### config.mk
export PLATFORM = asap7
export DESIGN_NAME = song_reader
export DESIGN_NICKNAME = d
export VERILOG_FILES = /design/src/rtl/song_pkg.sv /design/src/rtl/note_dispatch_rr.sv /design/src/rtl/song_reader.sv
export SDC_FILE = /design/constraint.sdc
export NUM_CORES = 1
export LEC_CHECK = 0
export BUFFER_PORTS_ARGS = -buffer_cell BUFx2_ASAP7_75t_R
export CORE_MARGIN = 2.5
export CORE_UTILIZATION = 60
export CORNER = BC
export DETAILED_ROUTE_END_ITERATION = 7
export PLACE_DENSITY = 0.9
export SKIP_CTS_REPAIR_TIMING = 1
export SLEW_MARGIN = 10
export SYNTH_ARGS = -nofsm -noshare
export SYNTH_HDL_FRONTEND = slang
export SYNTH_SLANG_ARGS = --single-unit
export TNS_END_PERCENT = 1
### constraint.sdc
# times in ps, capacitances in fF
create_clock -name clk -period 500 [get_ports clk]
set_input_delay 50 -clock clk [delete_from_list [all_inputs] [get_ports clk]]
set_output_delay 50 -clock clk [all_outputs]
set_load 1 [all_outputs]
### src/rtl/song_pkg.sv
// song_pkg: shared widths, song-entry field positions and the reader FSM
// state type for the song_reader slice.
//
// Song entry layout (ENTRY_W bits):
//   bit ADV_BIT = 0 : note entry    -> FIELD_A = note number, FIELD_B = duration
//   bit ADV_BIT = 1 : advance entry -> FIELD_A = beats to wait, rest ignored
package song_pkg;

    localparam int ENTRY_W    = 16;
    localparam int ADV_BIT    = 15;
    localparam int FIELD_A_HI = 14;
    localparam int FIELD_A_LO = 9;
    localparam int FIELD_B_HI = 8;
    localparam int FIELD_B_LO = 3;

    localparam int NOTE_W = 6;
    localparam int DUR_W  = 6;
    localparam int SONG_W = 2;
    localparam int IDX_W  = 5;

    typedef enum logic [2:0] {
        ST_IDLE,
        ST_FETCH,
        ST_ROMWAIT,
        ST_DECODE,
        ST_WAIT,
        ST_DONE
    } reader_state_e;

    function automatic logic entry_is_advance(input logic [ENTRY_W-1:0] e);
        return e[ADV_BIT];
    endfunction

    function automatic logic [NOTE_W-1:0] entry_field_a(input logic [ENTRY_W-1:0] e);
        return e[FIELD_A_HI:FIELD_A_LO];
    endfunction

    function automatic logic [DUR_W-1:0] entry_field_b(input logic [ENTRY_W-1:0] e);
        return e[FIELD_B_HI:FIELD_B_LO];
    endfunction

endpackage

### src/rtl/note_dispatch_rr.sv
// note_dispatch_rr: hands decoded notes to the note players in round-robin
// order. Owns the player pointer and the registered one-hot load strobe.
//
// Ports:
//   clk_i          system clock
//   rst_i          asynchronous active-high reset
//   load_en_i      1 = dispatch note_i/dur_i to the current player this cycle
//   note_i, dur_i  decoded note fields
//   load_player_o  one-hot, 1-cycle load pulse (registered)
//   note_o, dur_o  registered note fields, valid while load_player_o != 0
module note_dispatch_rr
    import song_pkg::*;
#(
    parameter int NUM_PLAYERS = 3
) (
    input  logic                   clk_i,
    input  logic                   rst_i,
    input  logic                   load_en_i,
    input  logic [NOTE_W-1:0]      note_i,
    input  logic [DUR_W-1:0]       dur_i,
    output logic [NUM_PLAYERS-1:0] load_player_o,
    output logic [NOTE_W-1:0]      note_o,
    output logic [DUR_W-1:0]       dur_o
);

    localparam int PTR_W = (NUM_PLAYERS > 1) ? $clog2(NUM_PLAYERS) : 1;
    localparam logic [PTR_W-1:0] PTR_LAST = PTR_W'(NUM_PLAYERS - 1);
    localparam logic [PTR_W-1:0] PTR_ONE  = PTR_W'(1);

    logic [PTR_W-1:0]       ptr_q, ptr_d;
    logic [NUM_PLAYERS-1:0] load_q, load_d;
    logic [NOTE_W-1:0]      note_q, note_d;
    logic [DUR_W-1:0]       dur_q, dur_d;

    always_comb begin
        ptr_d  = ptr_q;
        load_d = '0;
        note_d = note_q;
        dur_d  = dur_q;
        if (load_en_i) begin
            load_d[ptr_q] = 1'b1;
            ptr_d         = (ptr_q == PTR_LAST) ? '0 : ptr_q + PTR_ONE;
            note_d        = note_i;
            dur_d         = dur_i;
        end
    end

    always_ff @(posedge clk_i or posedge rst_i) begin
        if (rst_i) begin
            ptr_q  <= '0;
            load_q <= '0;
            note_q <= '0;
            dur_q  <= '0;
        end else begin
            ptr_q  <= ptr_d;
            load_q <= load_d;
            note_q <= note_d;
            dur_q  <= dur_d;
        end
    end

    assign load_player_o = load_q;
    assign note_o        = note_q;
    assign dur_o         = dur_q;

endmodule

### src/rtl/song_reader.sv
// song_reader: walks the entries of the selected song in the song ROM
// (synchronous read, 1-cycle latency) and drives the note players.
// Note entries are dispatched round-robin to the players; advance entries
// hold the read pointer for a number of beats.
//
// Ports:
//   clk           system clock
//   reset         asynchronous active-high reset
//   play          level: 1 = run, 0 = pause (everything freezes)
//   song          song select (high bits of the ROM address)
//   beat          one-cycle tick per beat
//   rom_dout      song ROM data, valid one cycle after rom_addr changes
//   rom_addr      {cur_song, idx}, driven straight from registers
//   note_out      note number, valid while load_player != 0
//   duration_out  note duration in beats, valid with note_out
//   load_player   one-hot 1-cycle load pulse per player
//   song_done     1-cycle pulse after the last entry completes
//
// Build option SONG_READER_LOOP_EN:
//   defined   -> DONE restarts the song at idx 0 on the next running cycle
//   undefined -> DONE holds until the song changes or play rises 0->1
module song_reader
    import song_pkg::*;
#(
    parameter int NUM_PLAYERS = 3,
    parameter int SONG_LEN    = 32
) (
    input  logic                      clk,
    input  logic                      reset,
    input  logic                      play,
    input  logic [SONG_W-1:0]         song,
    input  logic                      beat,
    input  logic [ENTRY_W-1:0]        rom_dout,
    output logic [SONG_W+IDX_W-1:0]   rom_addr,
    output logic [NOTE_W-1:0]         note_out,
    output logic [DUR_W-1:0]          duration_out,
    output logic [NUM_PLAYERS-1:0]    load_player,
    output logic                      song_done
);

    localparam logic [IDX_W-1:0] LAST_IDX = IDX_W'(SONG_LEN - 1);
    localparam logic [IDX_W-1:0] IDX_ONE  = IDX_W'(1);
    localparam logic [DUR_W-1:0] CNT_ONE  = DUR_W'(1);

    reader_state_e     state_q, state_d;
    logic [IDX_W-1:0]  idx_q, idx_d;
    logic [SONG_W-1:0] cur_song_q, cur_song_d;
    logic [DUR_W-1:0]  bcnt_q, bcnt_d;
    logic [NOTE_W-1:0] adv_len_q, adv_len_d;
    logic              song_done_q, song_done_d;

    logic song_change;
    logic entry_done;
    logic load_en;
    logic restart;

    // Low entry bits carry no information in either entry type.
    logic unused_entry_bits;
    assign unused_entry_bits = ^rom_dout[FIELD_B_LO-1:0];

`ifdef SONG_READER_LOOP_EN
    assign restart = play;
`else
    logic play_q;

    always_ff @(posedge clk or posedge reset) begin
        if (reset) begin
            play_q <= 1'b0;
        end else begin
            play_q <= play;
        end
    end

    assign restart = play && !play_q;
`endif

    // A song change outranks pause and beats; in DONE it restarts the new song.
    assign song_change = (state_q != ST_IDLE) && (song != cur_song_q);

    always_comb begin
        state_d     = state_q;
        idx_d       = idx_q;
        cur_song_d  = cur_song_q;
        bcnt_d      = bcnt_q;
        adv_len_d   = adv_len_q;
        song_done_d = 1'b0;
        load_en     = 1'b0;
        entry_done  = 1'b0;

        if (song_change) begin
            cur_song_d = song;
            idx_d      = '0;
            bcnt_d     = '0;
            state_d    = ST_FETCH;
        end else begin
            unique case (state_q)
                ST_IDLE: begin
                    if (play) begin
                        cur_song_d = song;
                        idx_d      = '0;
                        bcnt_d     = '0;
                        state_d    = ST_FETCH;
                    end
                end
                ST_FETCH: begin
                    if (play) state_d = ST_ROMWAIT;
                end
                ST_ROMWAIT: begin
                    if (play) state_d = ST_DECODE;
                end
                ST_DECODE: begin
                    // Holding DECODE while paused defers the pending load.
                    if (play) begin
                        if (!entry_is_advance(rom_dout)) begin
                            load_en    = 1'b1;
                            entry_done = 1'b1;
                        end else if (entry_field_a(rom_dout) == '0) begin
                            entry_done = 1'b1;
                        end else begin
                            adv_len_d = entry_field_a(rom_dout);
                            bcnt_d    = '0;
                            state_d   = ST_WAIT;
                        end
                    end
                end
                ST_WAIT: begin
                    if (play && beat) begin
                        if (bcnt_q == adv_len_q - CNT_ONE) begin
                            entry_done = 1'b1;
                        end else begin
                            bcnt_d = bcnt_q + CNT_ONE;
                        end
                    end
                end
                ST_DONE: begin
                    if (restart) begin
                        idx_d   = '0;
                        state_d = ST_FETCH;
                    end
                end
                default: state_d = ST_IDLE;
            endcase

            // Shared completion path for notes, zero-length and expired advances.
            if (entry_done) begin
                if (idx_q == LAST_IDX) begin
                    state_d     = ST_DONE;
                    song_done_d = 1'b1;
                end else begin
                    idx_d   = idx_q + IDX_ONE;
                    state_d = ST_FETCH;
                end
            end
        end
    end

    always_ff @(posedge clk or posedge reset) begin
        if (reset) begin
            state_q     <= ST_IDLE;
            idx_q       <= '0;
            cur_song_q  <= '0;
            bcnt_q      <= '0;
            adv_len_q   <= '0;
            song_done_q <= 1'b0;
        end else begin
            state_q     <= state_d;
            idx_q       <= idx_d;
            cur_song_q  <= cur_song_d;
            bcnt_q      <= bcnt_d;
            adv_len_q   <= adv_len_d;
            song_done_q <= song_done_d;
        end
    end

    assign rom_addr  = {cur_song_q, idx_q};
    assign song_done = song_done_q;

    note_dispatch_rr #(
        .NUM_PLAYERS(NUM_PLAYERS)
    ) u_dispatch (
        .clk_i        (clk),
        .rst_i        (reset),
        .load_en_i    (load_en),
        .note_i       (entry_field_a(rom_dout)),
        .dur_i        (entry_field_b(rom_dout)),
        .load_player_o(load_player),
        .note_o       (note_out),
        .dur_o        (duration_out)
    );

endmodule

==> run summary, run 1 <==
Routability cong. = 0.5312
Fin crit share = 0.5704
Worst reg-to-reg path cell count = 7
Slowest stage cell, crit path = DFFASRHQNx1
Critical path origin = state_q[2]
Seq cells post-synth = 41
Design area = 42.21 µm²
CTS Sinks = 41
Gr usage total = 0.05079
Main flop type after synthesis = DFFASRHQNx1
Chain of cells forming the critical path = AND3x2 -> AO21x1 -> AND3x4 -> NAND2x2 -> INVx2 -> AND3x2 -> AO21x1
Non-filler cells in the finished layout = 396
Setup TNS Final = 0 ps
Worst setup SP type = flip-flop
Die area = 163.1 µm²
Buffers on Ports = 41
Slew headroom = 0.1934
First-pass GRT wire length = 1108 µm
Initial DRC count = 90
CTS tree = built
# nets final = 361
Final Max Tran Viols = 0
Synth area leaders = DFFASRHQNx1 43%, OA21x2 8.2%, INVx1 5.2%, AO21x1 3.9%, OR2x2 3.6%
Power Density = 10980 nW/µm²
Critical path class = flip-flop to flip-flop
WP data arrival = 314 ps
Dpl hpwl = 538.8 µm
Seq/Total Area, Yosys = 0.4290
Post-synth top area share = 0.4290
Ys Warns = 1
Fmax = 3506 MHz
Final Util = 0.7230
Max_cap viols = 0
CP endpoint kind = flip-flop
Hold path start = play
Clock Skew = 4.578 ps
Antenna viol nets, final = 0
Reg area = 15.54 µm²
Hold violation count in the final report = 0
WP data required = 529 ps
Synth top cells by count = 43 x INVx1, 41 x DFFASRHQNx1, 29 x OA21x2, 16 x AO21x1, 15 x OR2x2
Multi-input gate area = 17.57 µm²
Die height = 12.77 µm
Min Tclk post-route = 285.2 ps
Clock Tree Buf Depth = 2
Post-synthesis cell area = 36.23 µm²
Ys async rst share = 1.000
DRC Markers = 0
First drt pass iteration count = 3
Grt ovf = 0
Rows = 28
Share of layout cells above drive strength 1 = 0.3735
Dpl cells = 388
WL per Instance = 1.717 µm
CTS root buf = BUFx2
Synth cell types = 41
LEAKAGE = 0.02073 µW
Vias in the first global route = 2362
RSZ-0062 raised after global routing = no
# IOs = 45
# H-tree levels = 2
Clk slew on worst S/H paths = 28 ps
# diodes = 0
Via density = 6.321
Worst reg2reg path endpoint = u_dispatch.ptr_q[0]
Floorplan Core Area = 58.38 µm²
Slew @ Worst Pin = 258.1 ps
Maximum vdd drop = 2.624 mV
Reg-to-reg startpoint = state_q[2]
Area delta synth->final = 16.50%
WL final = 680 µm
Largest net degree at the start of global routing = 42
Mapped Cells = 261
Status = completed
Num CTS Buffers = 5
Fillers = 300
Die span in x = 12.77 µm
Final setup vio count = 0
Clk Latency, worst-skew pair = 41 ps
Synthesized area per cell = 0.1388 µm²
Final Power = 463.4 µW
Most common cell in the netlist = INVx1
DP Area = 41.47 µm²
R2R Setup Slk = 215 ps
Initial Utilization = 0.6206
Top fanout value on the critical path = 16
End of the critical path = u_dispatch.ptr_q[0]
Crit path largest cell delay = 74 ps
Via count = 2503
Area leader, netlist = DFFASRHQNx1
HP Class = input port to flip-flop
-- cells by family (layout without fill, tap and decap cells) --
family	count (synthesis)	count (layout)	share of synthesized area
flops	41	41	0.4290
compound gates	71	71	0.2169
other cells	1	41	0.001207
simple gates	87	87	0.2366
xor+xnor	7	7	0.03139
buf+inv	54	93	0.08491
-- layout make-up --
| class | count | share of cell area |
|---|---|---|
| Multi-Input combinational cell | 165 | 0.4162 |
| Sequential cell | 41 | 0.3682 |
| Timing Repair Buffer | 41 | 0.07081 |
| Tie cell | 41 | 0.04249 |
| Clock buffer | 6 | 0.01416 |
| Tap cell | 56 | 0.03869 |
| Inverter | 44 | 0.04594 |
| Clock inverter | 2 | 0.003454 |
-- layer usage --
metal,wire length [µm],up-vias,GRT usage
M7,0,-,0
M6,0,0,0
M5,21,0,0.01381
M4,105,24,0.03823
M3,335,138,0.09904
M2,217,1356,0.09803
M1,-,985,-
-- sequential cells by signal, indices dropped and copies added (netlist names) --
signal / cells
u_dispatch.dur_o: 6
u_dispatch.load_player_o: 3
adv_len_q: 6
cur_song_q: 2
u_dispatch.note_o: 6
bcnt_q: 6
state_q: 3
song_done: 1
play_q: 1
idx_q: 5
u_dispatch.ptr_q: 2
-- cell usage in the layout, fill, tap and decap left out, types with 4 or more instances in the layout --
cell type    synthesis  layout
BUFx2                4      46
INVx1               43      43
DFFASRHQNx1         41      41
TIEHIx1              1      41
OA21x2              29      29
AO21x1              16      16
OR2x2               15      15
AND3x1              14      14
NAND2x1             13      13
AND2x2               9       9
OAI21x1              7       7
NOR2x1               7       7
AOI21x1              6       6
OR4x1                5       5
XOR2x2               4       4
NOR3x1               4       4
OR3x1                4       4
-- critical path, delay by kind of cell (launching register included) --
family | cells | cell delay (ps)
simple gates | 4 | 117
flops | 1 | 74
compound gates | 2 | 49
buf+inv | 1 | 27
-- power breakdown --
group          leakage, µW  total [µW]  internal (µW)  switching [µW]
combinational       0.0157         219            108             111
sequential         0.00450         173            146            26.0
clock             0.000544        72.0           29.4            42.6
total               0.0207         463            284             179
-- worst min path at each step --
stage	to	cells after the start	slack, ps
finish	play_q	1	12
global placement	bcnt_q[5]	1	44
floorplan	play_q	0	40
CTS	play_q	1	10
detailed placement	bcnt_q[5]	1	44
global route	play_q	1	8
-- per-stage QoR --
step	setup slack, ps	hold WS, ps
floorplan	266.6	40.03
global placement	225.4	44.18
detailed placement	222.8	43.95
CTS	218.1	10.13
global route	205.5	8.131
finish	214.8	11.55
Note: power is estimated with default switching activity, not from simulation.
==> run 2: changes to the inputs <==
--- a/config.mk
+++ b/config.mk
@@ -5,12 +5,13 @@
 export SDC_FILE = /design/constraint.sdc
 export NUM_CORES = 1
 export LEC_CHECK = 0
+export ABC_AREA = 1
 export BUFFER_PORTS_ARGS = -buffer_cell BUFx2_ASAP7_75t_R
 export CORE_MARGIN = 2.5
-export CORE_UTILIZATION = 60
+export CORE_UTILIZATION = 53
 export CORNER = BC
 export DETAILED_ROUTE_END_ITERATION = 7
-export PLACE_DENSITY = 0.9
+export PLACE_DENSITY = 0.84
 export SKIP_CTS_REPAIR_TIMING = 1
 export SLEW_MARGIN = 10
 export SYNTH_ARGS = -nofsm -noshare
==> constraint.sdc (replaced) <==
# times in ps, capacitances in fF
create_clock -name clk -period 255 [get_ports clk]
set_input_delay 25.5 -clock clk [delete_from_list [all_inputs] [get_ports clk]]
set_output_delay 25.5 -clock clk [all_outputs]
set_load 1 [all_outputs]
==> run summary, run 2 <==
CTS root buf = BUFx2
Fmax = 4069 MHz (+16%)
Main flop type after synthesis = DFFASRHQNx1
Synthesized area per cell = 0.1328 µm² (-4.4%)
Dpl hpwl = 612.3 µm (+14%)
Clock Tree Buf Depth = 2 (unchanged)
Clk Latency, worst-skew pair = 40 ps (about the same)
Final Power = 1168 µW (+150%)
Fin crit share = 0.9637 (+0.3932)
Ys Warns = 1 (unchanged)
Setup TNS Final = 0 ps (unchanged)
Most frequent cells in the layout = 62 x BUFx2, 51 x INVx1, 41 x NOR2x1, 41 x DFFASRHQNx1, 41 x TIEHIx1
Status = completed
WP data arrival = 272 ps (-42 ps)
Area leader, netlist = DFFASRHQNx1
Power Density = 23530 nW/µm² (+110%)
# IOs = 45 (unchanged)
Grt ovf = 0 (unchanged)
Largest net degree at the start of global routing = 42 (unchanged)
Share of layout cells above drive strength 1 = 0.3141 (-0.05938)
Commonest non-fill, non-tap cell in the layout = BUFx2
Initial Utilization = 0.5464 (-0.07423)
Max_cap viols = 0 (unchanged)
Floorplan Core Area = 76.05 µm² (+30%)
Hold depth = 3 (+2)
Synth top cells by count = 51 x INVx1, 41 x DFFASRHQNx1, 41 x NOR2x1, 31 x AO21x1, 25 x OAI21x1
Post-synthesis cell area = 41.55 µm² (+15%)
LEAKAGE = 0.02645 µW (+28%)
Synth cell types = 34 (-17%)
Vias in the first global route = 2676 (+13%)
Maximum vdd drop = 5.110 mV (+95%)
Critical path class = flip-flop to flip-flop
Rows = 32 (+14%)
Mapped Cells = 313 (+20%)
Min Tclk post-route = 245.7 ps (-39.48 ps)
Gr usage total = 0.04717 (-0.003620)
First drt pass iteration count = 4 (+1)
CP endpoint kind = flip-flop
R2R Setup Slk = 9 ps (-206 ps)
Top fanout value on the critical path = 6 (-10)
Final Max Tran Viols = 0 (unchanged)
RSZ-0062 raised after global routing = no
DRC Markers = 0 (unchanged)
Worst reg2reg path endpoint = idx_q[0]
Die area = 191.9 µm² (+18%)
Ys async rst share = 1.000 (unchanged)
WL per Instance = 1.570 µm (-8.6%)
Most common cell in the netlist = INVx1
Via density = 5.977 (-5.4%)
Slew headroom = 0.7127 (+0.5193)
Clock Skew = 4.052 ps (-0.5257 ps)
Final setup vio count = 0 (unchanged)
Routability cong. = 0.5367 (+1.0%)
Hold path start = rom_dout[5]
Post-synth top area share = 0.3740 (-0.05494)
Buffers on Ports = 41 (unchanged)
# H-tree levels = 2 (unchanged)
Antenna viol nets, final = 0 (unchanged)
Final Util = 0.6526 (-0.07042)
Die height = 13.85 µm (+8.5%)
Die span in x = 13.85 µm (+8.5%)
Clk slew on worst S/H paths = 30 ps (about the same)
Multi-input gate area = 21.90 µm² (+25%)
# diodes = 0 (unchanged)
Initial DRC count = 91 (+1.1%)
Area delta synth->final = 19.44%
Seq cells post-synth = 41 (unchanged)
WP data required = 281 ps (-248 ps)
Worst reg-to-reg path cell count = 11 (+4)
Hold violation count in the final report = 0 (unchanged)
Seq/Total Area, Yosys = 0.3740 (-0.05494)
HP Class = input port to flip-flop
Via count = 2875 (+15%)
WL final = 755 µm (+11%)
Reg area = 15.54 µm² (unchanged)
CTS tree = built
Reg-to-reg startpoint = adv_len_q[2]
Slew @ Worst Pin = 91.94 ps (-166.2 ps)
Num CTS Buffers = 5 (unchanged)
Fillers = 390 (+30%)
First-pass GRT wire length = 1221 µm (+10%)
Hold_ws = 6.313 ps (-5.239 ps)
Synth area leaders = DFFASRHQNx1 37%, NOR2x1 8.6%, OAI21x1 7.0%, AO21x1 6.5%, INVx1 5.4%
Worst setup SP type = flip-flop
# nets final = 438 (+21%)
Hold EP = u_dispatch.dur_o[2]
CTS Sinks = 41 (unchanged)
[run 2: changes by cell type after synthesis, moves of 8 or more]
cell / change
AO21x1: +15
OR2x2: -14
NOR2x1: +34
OA21x2: -26
NAND2x1: +8
INVx1: +8
OAI21x1: +18
[run 2: stage by stage]
stage	cells	instance area, µm²	setup slack, ps
after floorplan	353	43.30	26.49
final	481	49.63	9.262
after global routing	481	49.63	2.668
after global placement	456	47.62	14.90
after CTS	464	48.32	7.148
after detailed placement	456	47.62	12.93
[run 2: how the worst max path moves through the flow]
stage / end / from / cells past startpoint / slack, ps
CTS: bcnt_q[0] / adv_len_q[0] / 12 / 7
global placement: idx_q[2] / adv_len_q[0] / 11 / 15
finish: idx_q[0] / adv_len_q[2] / 11 / 9
detailed placement: bcnt_q[0] / adv_len_q[0] / 12 / 13
floorplan: bcnt_q[5] / adv_len_q[2] / 12 / 26
global route: bcnt_q[4] / adv_len_q[2] / 12 / 3
[run 2: where the power goes]
| group | internal, µW | total (µW) | switching, µW | leakage (µW) |
|---|---|---|---|---|
| Sequential | 301 | 367 | 65.5 | 0.00457 |
| Clock | 49.2 | 133 | 84.0 | 0.000484 |
| Combinational | 288 | 668 | 379 | 0.0214 |
| Total | 639 | 1170 | 529 | 0.0265 |
[run 2: cell families (layout without fill, tap and decap cells)]
kind of cell    count (synthesis)  count (layout)  synth area share
simple gates                  120             120            0.3042
compound gates                 73              73            0.1835
buf+inv                        68             132           0.09789
flops                          41              41            0.3740
xor+xnor                       10              10           0.03930
other cells                     1              41          0.001053
[run 2: layout make-up]
type                    instances  share of cell area
multi-input cells             203              0.4412
flip-flops and latches         41              0.3132
repair buffers                 69              0.1072
inverters                      55             0.05053
well taps                      64             0.03760
tie cells                      41             0.03613
clock buffers                   6             0.01087
clock inverters                 2            0.003231
[run 2: metal layers]
layer | global-route usage | wire [µm] | vias up
M6 | 0 | 0 | 0
M4 | 0.01485 | 49 | 51
M1 | - | - | 1135
M2 | 0.08791 | 238 | 1561
M5 | 0.02258 | 52 | 0
M7 | 0 | 0 | -
M3 | 0.1029 | 415 | 128
[run 2: worst max-delay path, stage by stage, from the launching register on]
cell and delay [ps]:
DFFASRHQNx1 64, INVx1 23, NOR2x2 19, NAND2x2 13, NOR2x1 14, INVx2 8, NOR2x1 12, NOR2x2 11
NOR2x1 11, AOI21x1 31, NAND3x1 12, AOI21x1 11
